<file path="config.mk">
export PLATFORM = asap7
export DESIGN_NAME = word_deserializer_8
export DESIGN_NICKNAME = d
export VERILOG_FILES = /design/src/rtl/word_deserializer_8.sv
export SDC_FILE = /design/constraint.sdc
export NUM_CORES = 1
export LEC_CHECK = 0
export ABC_CLOCK_PERIOD_IN_PS = 350
export BUFFER_PORTS_ARGS = -buffer_cell BUFx2_ASAP7_75t_R
export CAP_MARGIN = 30
export CORE_UTILIZATION = 35
export CORNER = TC
export DETAILED_ROUTE_END_ITERATION = 6
export PLACE_DENSITY = 0.63
export SYNTH_ARGS = -nofsm -noshare
export SYNTH_HDL_FRONTEND = slang
export SYNTH_SLANG_ARGS = --single-unit
</file>
<file path="constraint.sdc">
# times in ps, capacitances in fF
create_clock -name clk -period 350 [get_ports clk]
set_input_delay 52.5 -clock clk [delete_from_list [all_inputs] [get_ports clk]]
set_output_delay 52.5 -clock clk [all_outputs]
set_load 2 [all_outputs]
</file>
<file path="src/rtl/word_deserializer_8.sv">
// Gathers eight consecutive WIDTH-bit words into parallel lanes a..h behind a valid/ready handshake.
// Optional WORD_DESERIALIZER_AND_EN adds q_and, a running bitwise AND of the lanes.
module word_deserializer_8 #(
    parameter int WIDTH = 8
) (
    input  logic             clk,
    input  logic             rst_n,
    input  logic             in_valid,
    output logic             in_ready,
    input  logic [WIDTH-1:0] in_data,
    input  logic             in_flush,
    output logic [WIDTH-1:0] a,
    output logic [WIDTH-1:0] b,
    output logic [WIDTH-1:0] c,
    output logic [WIDTH-1:0] d,
    output logic [WIDTH-1:0] e,
    output logic [WIDTH-1:0] f,
    output logic [WIDTH-1:0] g,
    output logic [WIDTH-1:0] h,
    output logic             out_valid,
    input  logic             out_ready,
`ifdef WORD_DESERIALIZER_AND_EN
    output logic [WIDTH-1:0] q_and,
`endif
    output logic [3:0]       fill_cnt
);

    typedef enum logic {
        FILL,
        HOLD
    } state_t;

    state_t           state;
    state_t           state_next;
    logic [2:0]       cnt;
    logic [2:0]       cnt_next;
    logic             wr_en;
    logic [2:0]       wr_idx;
    logic [WIDTH-1:0] lane [8];

    always_ff @(posedge clk or negedge rst_n) begin
        if (!rst_n) begin
            state <= FILL;
            cnt   <= 3'd0;
        end else begin
            state <= state_next;
            cnt   <= cnt_next;
        end
    end

    // In HOLD a consumer handshake may coincide with the first word of the next group.
    always_comb begin
        state_next = state;
        cnt_next   = cnt;
        wr_en      = 1'b0;
        wr_idx     = cnt;
        in_ready   = 1'b0;
        case (state)
            FILL: begin
                in_ready = rst_n;
                if (in_flush) begin
                    cnt_next = 3'd0;
                end else if (in_valid) begin
                    wr_en = 1'b1;
                    if (cnt == 3'd7) begin
                        cnt_next   = 3'd0;
                        state_next = HOLD;
                    end else begin
                        cnt_next = cnt + 3'd1;
                    end
                end
            end
            HOLD: begin
                in_ready = rst_n & out_ready;
                if (out_ready) begin
                    state_next = FILL;
                    cnt_next   = 3'd0;
                    if (in_valid) begin
                        wr_en    = 1'b1;
                        wr_idx   = 3'd0;
                        cnt_next = 3'd1;
                    end
                end
            end
            default: begin
                state_next = FILL;
                cnt_next   = 3'd0;
            end
        endcase
    end

    always_ff @(posedge clk or negedge rst_n) begin
        if (!rst_n) begin
            for (int i = 0; i < 8; i++) begin
                lane[i] <= '0;
            end
        end else if (wr_en) begin
            lane[wr_idx] <= in_data;
        end
    end

`ifdef WORD_DESERIALIZER_AND_EN
    logic [WIDTH-1:0] acc;

    // The first word of a group reloads the accumulator so no stale bits leak across groups.
    always_ff @(posedge clk or negedge rst_n) begin
        if (!rst_n) begin
            acc <= '1;
        end else if (state == FILL && in_flush) begin
            acc <= '1;
        end else if (wr_en) begin
            acc <= (wr_idx == 3'd0) ? in_data : (acc & in_data);
        end
    end

    assign q_and = acc;
`endif

    assign a         = lane[0];
    assign b         = lane[1];
    assign c         = lane[2];
    assign d         = lane[3];
    assign e         = lane[4];
    assign f         = lane[5];
    assign g         = lane[6];
    assign h         = lane[7];
    assign out_valid = (state == HOLD);
    assign fill_cnt  = {1'b0, cnt};

endmodule

</file>
Word-level counts from Yosys, hierarchy flattened
Cells that the tools add are included.
- output and inout port bits: 70
- input port bits: 13
- logic and storage cells: 43
- register bits: 68
- $lt $le $gt $ge: 2
- muxes and demuxes: 22
- bitwise operators: 3
- add/sub/neg operators: 1
- reductions and logical operators: 2
- eq/ne operators: 3
- operators by type and width (cell ; number):
    $bwmux 64 ; 1
    $demux 8 s3 ; 1
    $mux 3 ; 7
    $mux 1 ; 8
    $mux 8 ; 1
    $pmux 1 s2 ; 3
    $pmux 3 s2 ; 1
    $ge 4x4->1 const B ; 1
    $lt 4x1->1 const B ; 1
    $not 3->4 ; 1
    $add 3x1->3 const B ; 1
    $eq 3x3->1 const B ; 1
    $ne 3x3->1 const B ; 1
    $ne 2x2->1 const B ; 1
    $reduce_and 2->1 ; 1
    $and 1x1->1 ; 1
    $logic_and 1x1->1 ; 1
    $not 1->1 ; 1

Longest topological paths before layout
Gate-level depths: netlist of run 1.
- depth after elaboration: 9
- gate-level depth with buffers: 7
- mapped depth without buffers: 4

Worst setup path after synthesis of run 1
Ideal clock, no wire load.
- kind: reg2reg
- start: register cnt[1]
- end: register lane, in the netlist h[6]
- setup slack: 93.5 ps
- required time: 331.2 ps
- stages on the path, launching flop included: 7
- setup time: 18.8 ps
- clock period less this slack: 256.5 ps
- arrival: 237.7 ps
- path buffers: 2
- cell sequence: DFFASRHQNx1 > OR2x2 > OR5x1 > BUFx6f > BUFx12f > NAND2x2 > OA21x2
- cells in the longest elaborated chain, start to end: 9
- elaborated cells on any way between the ends: 10
- classes of those cells: 2 x order compare; 6 x mux; 1 x bitwise; 1 x reduce/logical
- RTL lines (item ; line ; text):
    start: declaration ; 35 ; logic [2:0] cnt;
    start signal: assignment ; 47 ; cnt <= cnt_next;
    $mux 3 ; 78 ; if (in_valid) begin
    $mux 3 ; 75 ; if (out_ready) begin
    $mux 3 * ; 58 ; case (state)
    $not 3->4 (not written as such) * ; 98 ; lane[wr_idx] <= in_data;
    $ge 4x4->1 (not written as such) or $lt 4x1->1 (tied branches) ; 98 ;
    $logic_and 1x1->1 (not written as such) ; 98 ;
    $mux 8 (not written as such) ; 98 ;
    $demux 8 s3 * ; 98 ;
    $bwmux 64 * ; 98 ;
    end signal: indexed assignment ; 98 ;
    end: declaration ; 39 ; logic [WIDTH-1:0] lane [8];
Every way passes the cells marked *; elsewhere a longest branch is shown, timed or not.
A chain may end at the register's enable or synchronous reset.

Final worst setup path of run 1
- start: register cnt[0]
- end: register lane, in the netlist f[1]
The elaborated chain is that of the path after synthesis.

==> results of run 1 <==
worst reg2reg max path, delay by kind of cell (launching register included):
| family | cells | stage delay, ps |
|---|---|---|
| and+or+nand+nor | 2 | 141 |
| buffers and inverters | 1 | 21 |
| AOI/OAI and AO/OA | 1 | 33 |
| DFF | 1 | 95 |
cells in the final DEF (no fill, tap or decap):
cell type / netlist / routed
BUFx2: 6 / 82
INVx1: 68 / 68
DFFASRHQNx1: 68 / 68
TIEHIx1: 1 / 68
AO21x1: 48 / 48
AND3x1: 48 / 48
NAND2x1: 26 / 26
OA21x2: 19 / 19
BUFx4: 0 / 9
INVx4: 1 / 3
OR5x1: 3 / 3
AND4x1: 3 / 3
OR3x1: 3 / 3
BUFx8: 0 / 3
BUFx3: 6 / 3
INVx2: 2 / 2
NAND2x2: 2 / 2
OR4x1: 2 / 2
OR2x2: 1 / 1
OAI21x1: 1 / 1
AND2x4: 1 / 1
OA211x2: 1 / 1
AO32x1: 1 / 1
AND2x2: 1 / 1
NAND3x1: 1 / 1
TIELOx1: 1 / 1
BUFx10: 0 / 1
BUFx24: 0 / 1
how the worst min path moves through the flow:
stage                 to  cells after the start  slack (ps)  startpoint
3_3_place_gp        b[1]                      2          70        b[1]
2_1_floorplan       a[0]                      0          31       rst_n
5_1_grt        out_valid                      2           4   out_ready
4_1_cts        out_valid                      2           6   out_ready
6_report       out_valid                      2           9   out_ready
3_5_place_dp        g[3]                      2          70        g[3]
metal layers:
| metal | vias to the layer above | share of wire [%] |
|---|---|---|
| M3 | 260 | 45 |
| M4 | 52 | 11 |
| M2 | 1829 | 40 |
| M7 | - | 0 |
| M5 | 0 | 3.8 |
| M1 | 1237 | - |
| M6 | 0 | 0 |
layout make-up:
type | count | area (µm²) | area share (%)
clock buffers | 14 | 1.72 | 2.98
clock inverters | 2 | 0.175 | 0.303
inverters | 71 | 3.18 | 5.50
multi-input cells | 161 | 14.9 | 25.7
flip-flops and latches | 68 | 25.8 | 44.6
well taps | 84 | 2.45 | 4.24
tie cells | 69 | 3.02 | 5.22
repair buffers | 85 | 6.60 | 11.4
state kept, by name, indices dropped and copies added, names as in the netlist:
signal     count
e              8
a              8
h              8
d              8
g              8
f              8
cnt            3
out_valid      1
c              8
b              8
where the power goes:
part | leakage [µW] | internal [µW] | total [µW] | switching, µW
clock | 0.00237 | 91.9 | 173 | 81.5
sequential | 0.0113 | 226 | 241 | 15.6
combinational | 0.0272 | 74.7 | 161 | 86.7
total | 0.0409 | 392 | 576 | 184
logic make-up (layout without fill, tap and decap cells):
group | count (synthesis) | in the layout | share of synthesized area [%]
AOI/OAI and AO/OA | 70 | 70 | 14.2
buffers and inverters | 89 | 172 | 11.1
and+or+nand+nor | 91 | 91 | 18.3
other | 2 | 69 | 0.191
DFF | 68 | 68 | 56.3
metrics by stage:
step | hold slack (ps) | worst slack, ps | total power (µW) | util [%]
finish | 8.60 | 55.1 | 576 | 44.7
global route | 4.41 | 40.7 | 597 | 44.7
CTS | 5.53 | 56.5 | 579 | 44.4
detailed placement | 70.0 | 60.5 | 408 | 42.9
global placement | 70.2 | 64.7 | 407 | 42.9
floorplan | 31.3 | 93.5 | 346 | -
==> run metrics, run 1 <==
status finished, final reports clean; # hold bufs at CTS 0; fin crit share 84.2%; length in cells of the worst reg-to-reg path 4; post-route design area 57.8 µm²; post-route ant nets 0; final setup TNS 0 ps; Worst R2R Setup Slack 55 ps; GR Util M4 2.73%; DP Area 55.4 µm²; CTS tree done; nature of the critical path endpoint flop; Top FF cell, synth DFFASRHQNx1; Yosys cell types 27; WL/cell 1.88 µm; Layout Cells excl Fill 554; R2R Path Start cnt[0]; area of the core 129 µm²; largest area contributor in the netlist DFFASRHQNx1; max-slew violation count 0; maximum VDD drop 2.51 mV; Die Wd 13.4 µm; M2 GRT Util 17.3%; Final GP Congestion 0.526; Post-synth ARST share 100%; synthesized area per cell 0.143 µm²; post-synthesis sequential area ratio 56.3%; Syn Inst Count 320; post-layout net count 478; post-synthesis cell area 45.8 µm²; #FFs+latches synth 68; global route hottest layer M2; Iter 0 DRT Violations 110; largest net degree at the start of global routing 69; Clock Tree Buf Depth 2; post-synth top area share 56.3%; first-pass GRT wire length 1620 µm; crit path to f[1]; Detail Route M3 WL 469 µm; via density per instance 6.10; DR vias 3378; WL final 1040 µm; r2r endpoint f[1]; vias in the first global route 3122; RSZ-0062 raised after global routing false; setup bufs post-CTS 0; fmax 3.39 GHz; share of layout cells above drive strength 1 27.4%; post-CTS sizing 0; H-tree levels 3; Starting Density 35.4%; Static Leak 0.0409 µW; CP Cell Sequence INVx4 > AND4x1 > NAND2x1 > AO21x1; drt drc 0; M4 wire length 115 µm; worst hold path class input port to flop; CP required 406 ps; FP Rows 42; Fin. Hold Viols 0; # fillers 721; total track usage 7.30%; WP depth 4; CP arrival 351 ps; HPWL Detailed 713 µm; CTS clk-pin slew, worst paths 21 ps; Syn-to-layout area delta 26.2%; Largest stage delay, worst path 95 ps; crit path buf inv count 1; pwr dens 9970 nW/µm²; Antenna Cells 0; WL M2 416 µm; # port buffers 81; Global Route M3 Usage 13.4%; Yosys warnings 1; final setup vio count 0; CP Class flop to flop; clock root cell BUFx4; Tmin final 295 ps; Chip Height 13.4 µm; total CTS buffers 9; Critical Path Start cnt[0]; CTS Sinks 68; Max Cap Viol 0; DRT Pass-1 Iters 3; Inst Count DP 537; worst-path fanout max 18; synth top area cells DFFASRHQNx1 (56%), AND3x1 (9.2%), AO21x1 (9.2%), INVx1 (6.5%), NAND2x1 (5.0%); total gr overflow 0; Clk Latency, worst-skew pair 61 ps; Largest delay share family, worst path simple AND/OR/NAND/NOR gates; # IOs 83; Commonest cells post-synth DFFASRHQNx1 (68), INVx1 (68), AND3x1 (48), AO21x1 (48), NAND2x1 (26); Crit-path slowest cell DFFASRHQNx1; Final Skew 3.23 ps; max_slew headroom 53.8%; full die area 181 µm²; crit path launch type flop; actual slew at the worst max-slew pin 148 ps
No activity file was read; power rests on OpenSTA's default activity.
==> run 2: changes to the inputs <==
--- a/config.mk
+++ b/config.mk
@@ -5,7 +5,7 @@
 export SDC_FILE = /design/constraint.sdc
 export NUM_CORES = 1
 export LEC_CHECK = 0
-export ABC_CLOCK_PERIOD_IN_PS = 350
+export ABC_CLOCK_PERIOD_IN_PS = 305
 export BUFFER_PORTS_ARGS = -buffer_cell BUFx2_ASAP7_75t_R
 export CAP_MARGIN = 30
 export CORE_UTILIZATION = 35
==> constraint.sdc (replaced) <==
# times in ps, capacitances in fF
create_clock -name clk -period 305 [get_ports clk]
set_input_delay 45.75 -clock clk [delete_from_list [all_inputs] [get_ports clk]]
set_output_delay 45.75 -clock clk [all_outputs]
set_load 2 [all_outputs]
==> run metrics, run 2 (synthesis gave the netlist of run 1 again) <==
WL final 1030 µm (-1.4%); pwr dens 11300 nW/µm² (+13%); largest net degree at the start of global routing 69 (unchanged); Fin. Hold Viols 0 (unchanged); Final GP Congestion 0.541 (+2.8%); setup bufs post-CTS 0 (unchanged); fin crit share 94.8% (+11 points); Clock Tree Buf Depth 2 (unchanged); CTS tree done; Worst R2R Setup Slack 16 ps (-39 ps); Detail Route M3 WL 452 µm (-3.6%); WHS 4.02 ps (-4.59 ps); Util after Layout 44.7% (about the same); Max Cap Viol 0 (unchanged); post-route design area 57.8 µm² (about the same); Iter 0 DRT Violations 115 (+4.5%); Tmin final 289 ps (-5.67 ps); CP Class flop to flop; Inst Count DP 539 (+0.37%); # port buffers 81 (unchanged); final setup vio count 0 (unchanged); via density per instance 6.04 (-0.92%); DR vias 3353 (-0.74%); CTS Sinks 68 (unchanged); # hold bufs at CTS 0 (unchanged); worst-path fanout max 18 (unchanged); HPWL Detailed 695 µm (-2.6%); Final Skew 3.75 ps (+0.517 ps); leading cell type in the layout, fill and taps excluded BUFx2; FP Rows 42 (unchanged); Die Wd 13.4 µm (unchanged); Antenna Cells 0 (unchanged); status finished, final reports clean; commonest non-fill, non-tap cells in the layout BUFx2 (84), INVx1 (68), DFFASRHQNx1 (68), TIEHIx1 (68); total CTS buffers 9 (unchanged); DRT Pass-1 Iters 3 (unchanged); # fillers 716 (-0.69%); share of layout cells above drive strength 1 27.6% (+0.15 points); crit path launch type flop; max_slew headroom 59.5% (+5.7 points); CTS clk-pin slew, worst paths 20 ps (-2 ps); DP Area 55.6 µm² (+0.32%); # IOs 83 (unchanged); Layout Cells excl Fill 555 (+0.18%); Clk Latency, worst-skew pair 61 ps (about the same); clock root cell BUFx4; Syn-to-layout area delta 26.2% (about the same); H-tree levels 3 (unchanged); drt drc 0 (unchanged); max-slew violation count 0 (unchanged); nature of the critical path endpoint flop; total track usage 7.09% (-0.21 points); worst hold path class input port to flop; RSZ-0062 raised after global routing false; Static Leak 0.0411 µW (+0.56%); first-pass GRT wire length 1580 µm (-2.6%); WL M2 423 µm (+1.7%); WL/cell 1.85 µm (-1.6%); post-layout net count 480 (+0.42%); fmax 3.46 GHz (+2.0%); actual slew at the worst max-slew pin 130 ps (-18.1 ps); full die area 181 µm² (unchanged); Starting Density 35.4% (unchanged); CP arrival 344 ps (-7 ps); total gr overflow 0 (unchanged); M4 wire length 107 µm (-7.0%); post-route ant nets 0 (unchanged); maximum VDD drop 2.69 mV (+7.1%); final setup TNS 0 ps (unchanged); vias in the first global route 3052 (-2.2%); area of the core 129 µm² (unchanged); post-CTS sizing 0 (unchanged); CP required 360 ps (-46 ps); Chip Height 13.4 µm (unchanged)
-- run 2: metrics by stage --
step / power (µW) / setup WS [ps]
2_1_floorplan: 397 / 48.5
3_3_place_gp: 467 / 31.6
3_5_place_dp: 468 / 23.9
4_1_cts: 655 / 20.0
5_1_grt: 676 / 6.05
6_report: 652 / 15.8
-- run 2: path summary, 6_finish.rpt --
kind	start	endpoint	depth (start not counted)
worst max register to register	cnt[0]	f[3]	4
worst min-delay path	out_ready	out_valid	2
worst max-delay path	cnt[0]	f[3]	4
max in group asynchronous	rst_n	b[0]	3
min in group asynchronous	rst_n	e[1]	2
worst min register to register	b[1]	b[1]	2
-- run 2: layout make-up --
class,instances,area [µm²],share of cell area (%)
inverters,71,3.18,5.50
flip-flops and latches,68,25.8,44.6
tie cells,69,3.02,5.22
well taps,84,2.45,4.24
repair buffers,87,6.78,11.7
multi-input cells,161,14.9,25.7
clock buffers,15,1.75,3.03
-- run 2: critical path: stages (launching register included) --
cell,delay (ps)
DFFASRHQNx1,95
INVx4,19
AND4x1,82
NAND2x1,50
AO21x1,33
-- run 2: report_power, final --
part           switching [µW]  internal [µW]  total (µW)
Combinational            99.2           85.9         185
Clock                    86.9            103         190
Sequential               17.4            259         276
-- run 2: metal layers --
| metal | part of all wire (%) | up-vias | GRT usage (%) |
|---|---|---|---|
| M1 | - | 1240 | - |
| M2 | 41 | 1848 | 16.7 |
| M3 | 44 | 217 | 12.8 |
| M4 | 10 | 48 | 2.95 |
| M5 | 3.9 | 0 | 2.60 |
| M6 | 0 | 0 | 0 |
| M7 | 0 | - | 0 |
==> run 3: changes to the inputs <==
--- a/config.mk
+++ b/config.mk
@@ -8,10 +8,10 @@
 export ABC_CLOCK_PERIOD_IN_PS = 305
 export BUFFER_PORTS_ARGS = -buffer_cell BUFx2_ASAP7_75t_R
 export CAP_MARGIN = 30
-export CORE_UTILIZATION = 35
+export CORE_UTILIZATION = 30
 export CORNER = TC
 export DETAILED_ROUTE_END_ITERATION = 6
-export PLACE_DENSITY = 0.63
+export PLACE_DENSITY = 0.57
 export SYNTH_ARGS = -nofsm -noshare
 export SYNTH_HDL_FRONTEND = slang
 export SYNTH_SLANG_ARGS = --single-unit
==> run metrics, run 3 (synthesis gave the netlist of run 1 again) <==
status finished, final reports clean; pwr dens 11400 nW/µm² (+1.2%); commonest non-fill, non-tap cells in the layout BUFx2 (82), INVx1 (68), DFFASRHQNx1 (68), TIEHIx1 (68); crit path to f[6]; Clk Latency, worst-skew pair 61 ps (about the same); area of the core 150 µm² (+16%); drt drc 0 (unchanged); worst hold path class input port to async pin; total gr overflow 0 (unchanged); Clock Tree Buf Depth 2 (unchanged); post-layout net count 481 (+0.21%); WL final 1100 µm (+7.0%); DR vias 3391 (+1.1%); via density per instance 6.04 (about the same); Final GP Congestion 0.528 (-2.5%); fmax 3.50 GHz (+1.2%); # port buffers 81 (unchanged); Starting Density 30.6% (-4.8 points); final setup vio count 0 (unchanged); Max Cap Viol 0 (unchanged); Static Leak 0.0414 µW (+0.66%); final setup TNS 0 ps (unchanged); vias in the first global route 3028 (-0.79%); DRT Pass-1 Iters 3 (unchanged); WL/cell 1.96 µm (+5.9%); max-slew violation count 0 (unchanged); CP arrival 342 ps (-2 ps); H-tree levels 3 (unchanged); Chip Height 14.4 µm (+6.8%); Antenna Cells 0 (unchanged); leading cell type in the layout, fill and taps excluded BUFx2; CTS Sinks 68 (unchanged); post-route ant nets 0 (unchanged); r2r endpoint f[6]; Die Wd 14.4 µm (+6.8%); clock root cell BUFx4; fin crit share 93.7% (-1.1 points); maximum VDD drop 2.74 mV (+1.7%); Syn-to-layout area delta 27.0%; # IOs 83 (unchanged); full die area 206 µm² (+14%); max_slew headroom 60.4% (+0.96 points); FP Rows 45 (+7.1%); Inst Count DP 545 (+1.1%); Final Skew 3.34 ps (-0.409 ps); Layout Cells excl Fill 561 (+1.1%); share of layout cells above drive strength 1 27.6% (unchanged); total CTS buffers 9 (unchanged); Fin. Hold Viols 0 (unchanged); total track usage 6.52% (-0.56 points); Worst R2R Setup Slack 19 ps (+3 ps); length in cells of the worst reg-to-reg path 4 (unchanged); Critical Path Start cnt[0]; HPWL Detailed 753 µm (+8.5%); M4 wire length 103 µm (-3.7%); Iter 0 DRT Violations 30 (-74%); CTS tree done; Detail Route M3 WL 492 µm (+8.8%); R2R Path Start cnt[0]; WL M2 457 µm (+8.0%); CP Class flop to flop; first-pass GRT wire length 1650 µm (+4.6%); crit path launch type flop; post-CTS sizing 0 (unchanged); actual slew at the worst max-slew pin 127 ps (-3.09 ps); CTS clk-pin slew, worst paths 20 ps (about the same); # fillers 785 (+9.6%); RSZ-0062 raised after global routing false; largest net degree at the start of global routing 69 (unchanged); worst-path fanout max 18 (unchanged); CP required 361 ps (about the same); nature of the critical path endpoint flop; Tmin final 286 ps (-3.42 ps)
-- run 3: changes by cell type in the layout (fill, tap and decap cells not counted) --
cell	change
BUFx2	-2
BUFx10	-1
BUFx8	+3
-- run 3: cell type report --
type                            instances  area [µm²]  area share (%)
Clock buffer                           14        1.85            3.18
Inverter                               71        3.18            5.47
Multi-Input combinational cell        161        14.9            25.5
Sequential cell                        68        25.8            44.3
Tap cell                               90        2.62            4.51
Tie cell                               69        3.02            5.19
Timing Repair Buffer                   88        6.85            11.8
-- run 3: through the flow --
| stage | instance area (µm²) | setup slack (ps) | utilization, % | total power, µW | hold WS (ps) |
|---|---|---|---|---|---|
| after floorplan | 48.7 | 48.5 | - | 397 | 24.6 |
| after global placement | 55.8 | 28.9 | 37.3 | 467 | 69.9 |
| after detailed placement | 55.8 | 23.1 | 37.3 | 469 | 69.9 |
| after CTS | 57.6 | 21.0 | 38.5 | 668 | 0.309 |
| after global routing | 58.2 | 7.83 | 38.9 | 689 | 6.62 |
| final | 58.2 | 19.2 | 38.9 | 664 | 7.74 |
-- run 3: per-layer routing --
metal  vias up  share of wire [%]  GRT usage, %
M1        1241                  -             -
M2        1881                 42          15.7
M3         215                 45          11.4
M4          54                9.4          2.44
M5           0                4.0          2.76
M6           0                  0             0
M7           -                  0             0
-- run 3: how the worst min path moves through the flow --
stage / cells past startpoint / to / slack (ps) / from
6_report: 2 / h[5] / 8 / rst_n
2_1_floorplan: 0 / a[0] / 25 / rst_n
3_5_place_dp: 2 / out_valid / 70 / out_ready
3_3_place_gp: 2 / out_valid / 70 / out_ready
5_1_grt: 2 / h[5] / 7 / rst_n
4_1_cts: 2 / out_valid / 0.3 / out_ready
-- run 3: worst max-delay path: stages, from the launching register on --
cell,delay [ps]
DFFASRHQNx1,94
INVx4,19
AND4x1,82
NAND2x1,50
AO21x1,32
-- run 3: what timing repair did --
item / 4_1_cts / 5_1_grt
setup buffers: 0 / 0
endpoints found under the setup margin: 0 / 0
hold buffers: 0 / 1
hold endpoints to repair: 0 / 1
-- run 3: power breakdown --
group	internal, µW	switching [µW]	total [µW]	leakage (µW)
sequential	259	17.9	277	0.0113
clock	113	88.0	201	0.00240
combinational	86.0	100	186	0.0277
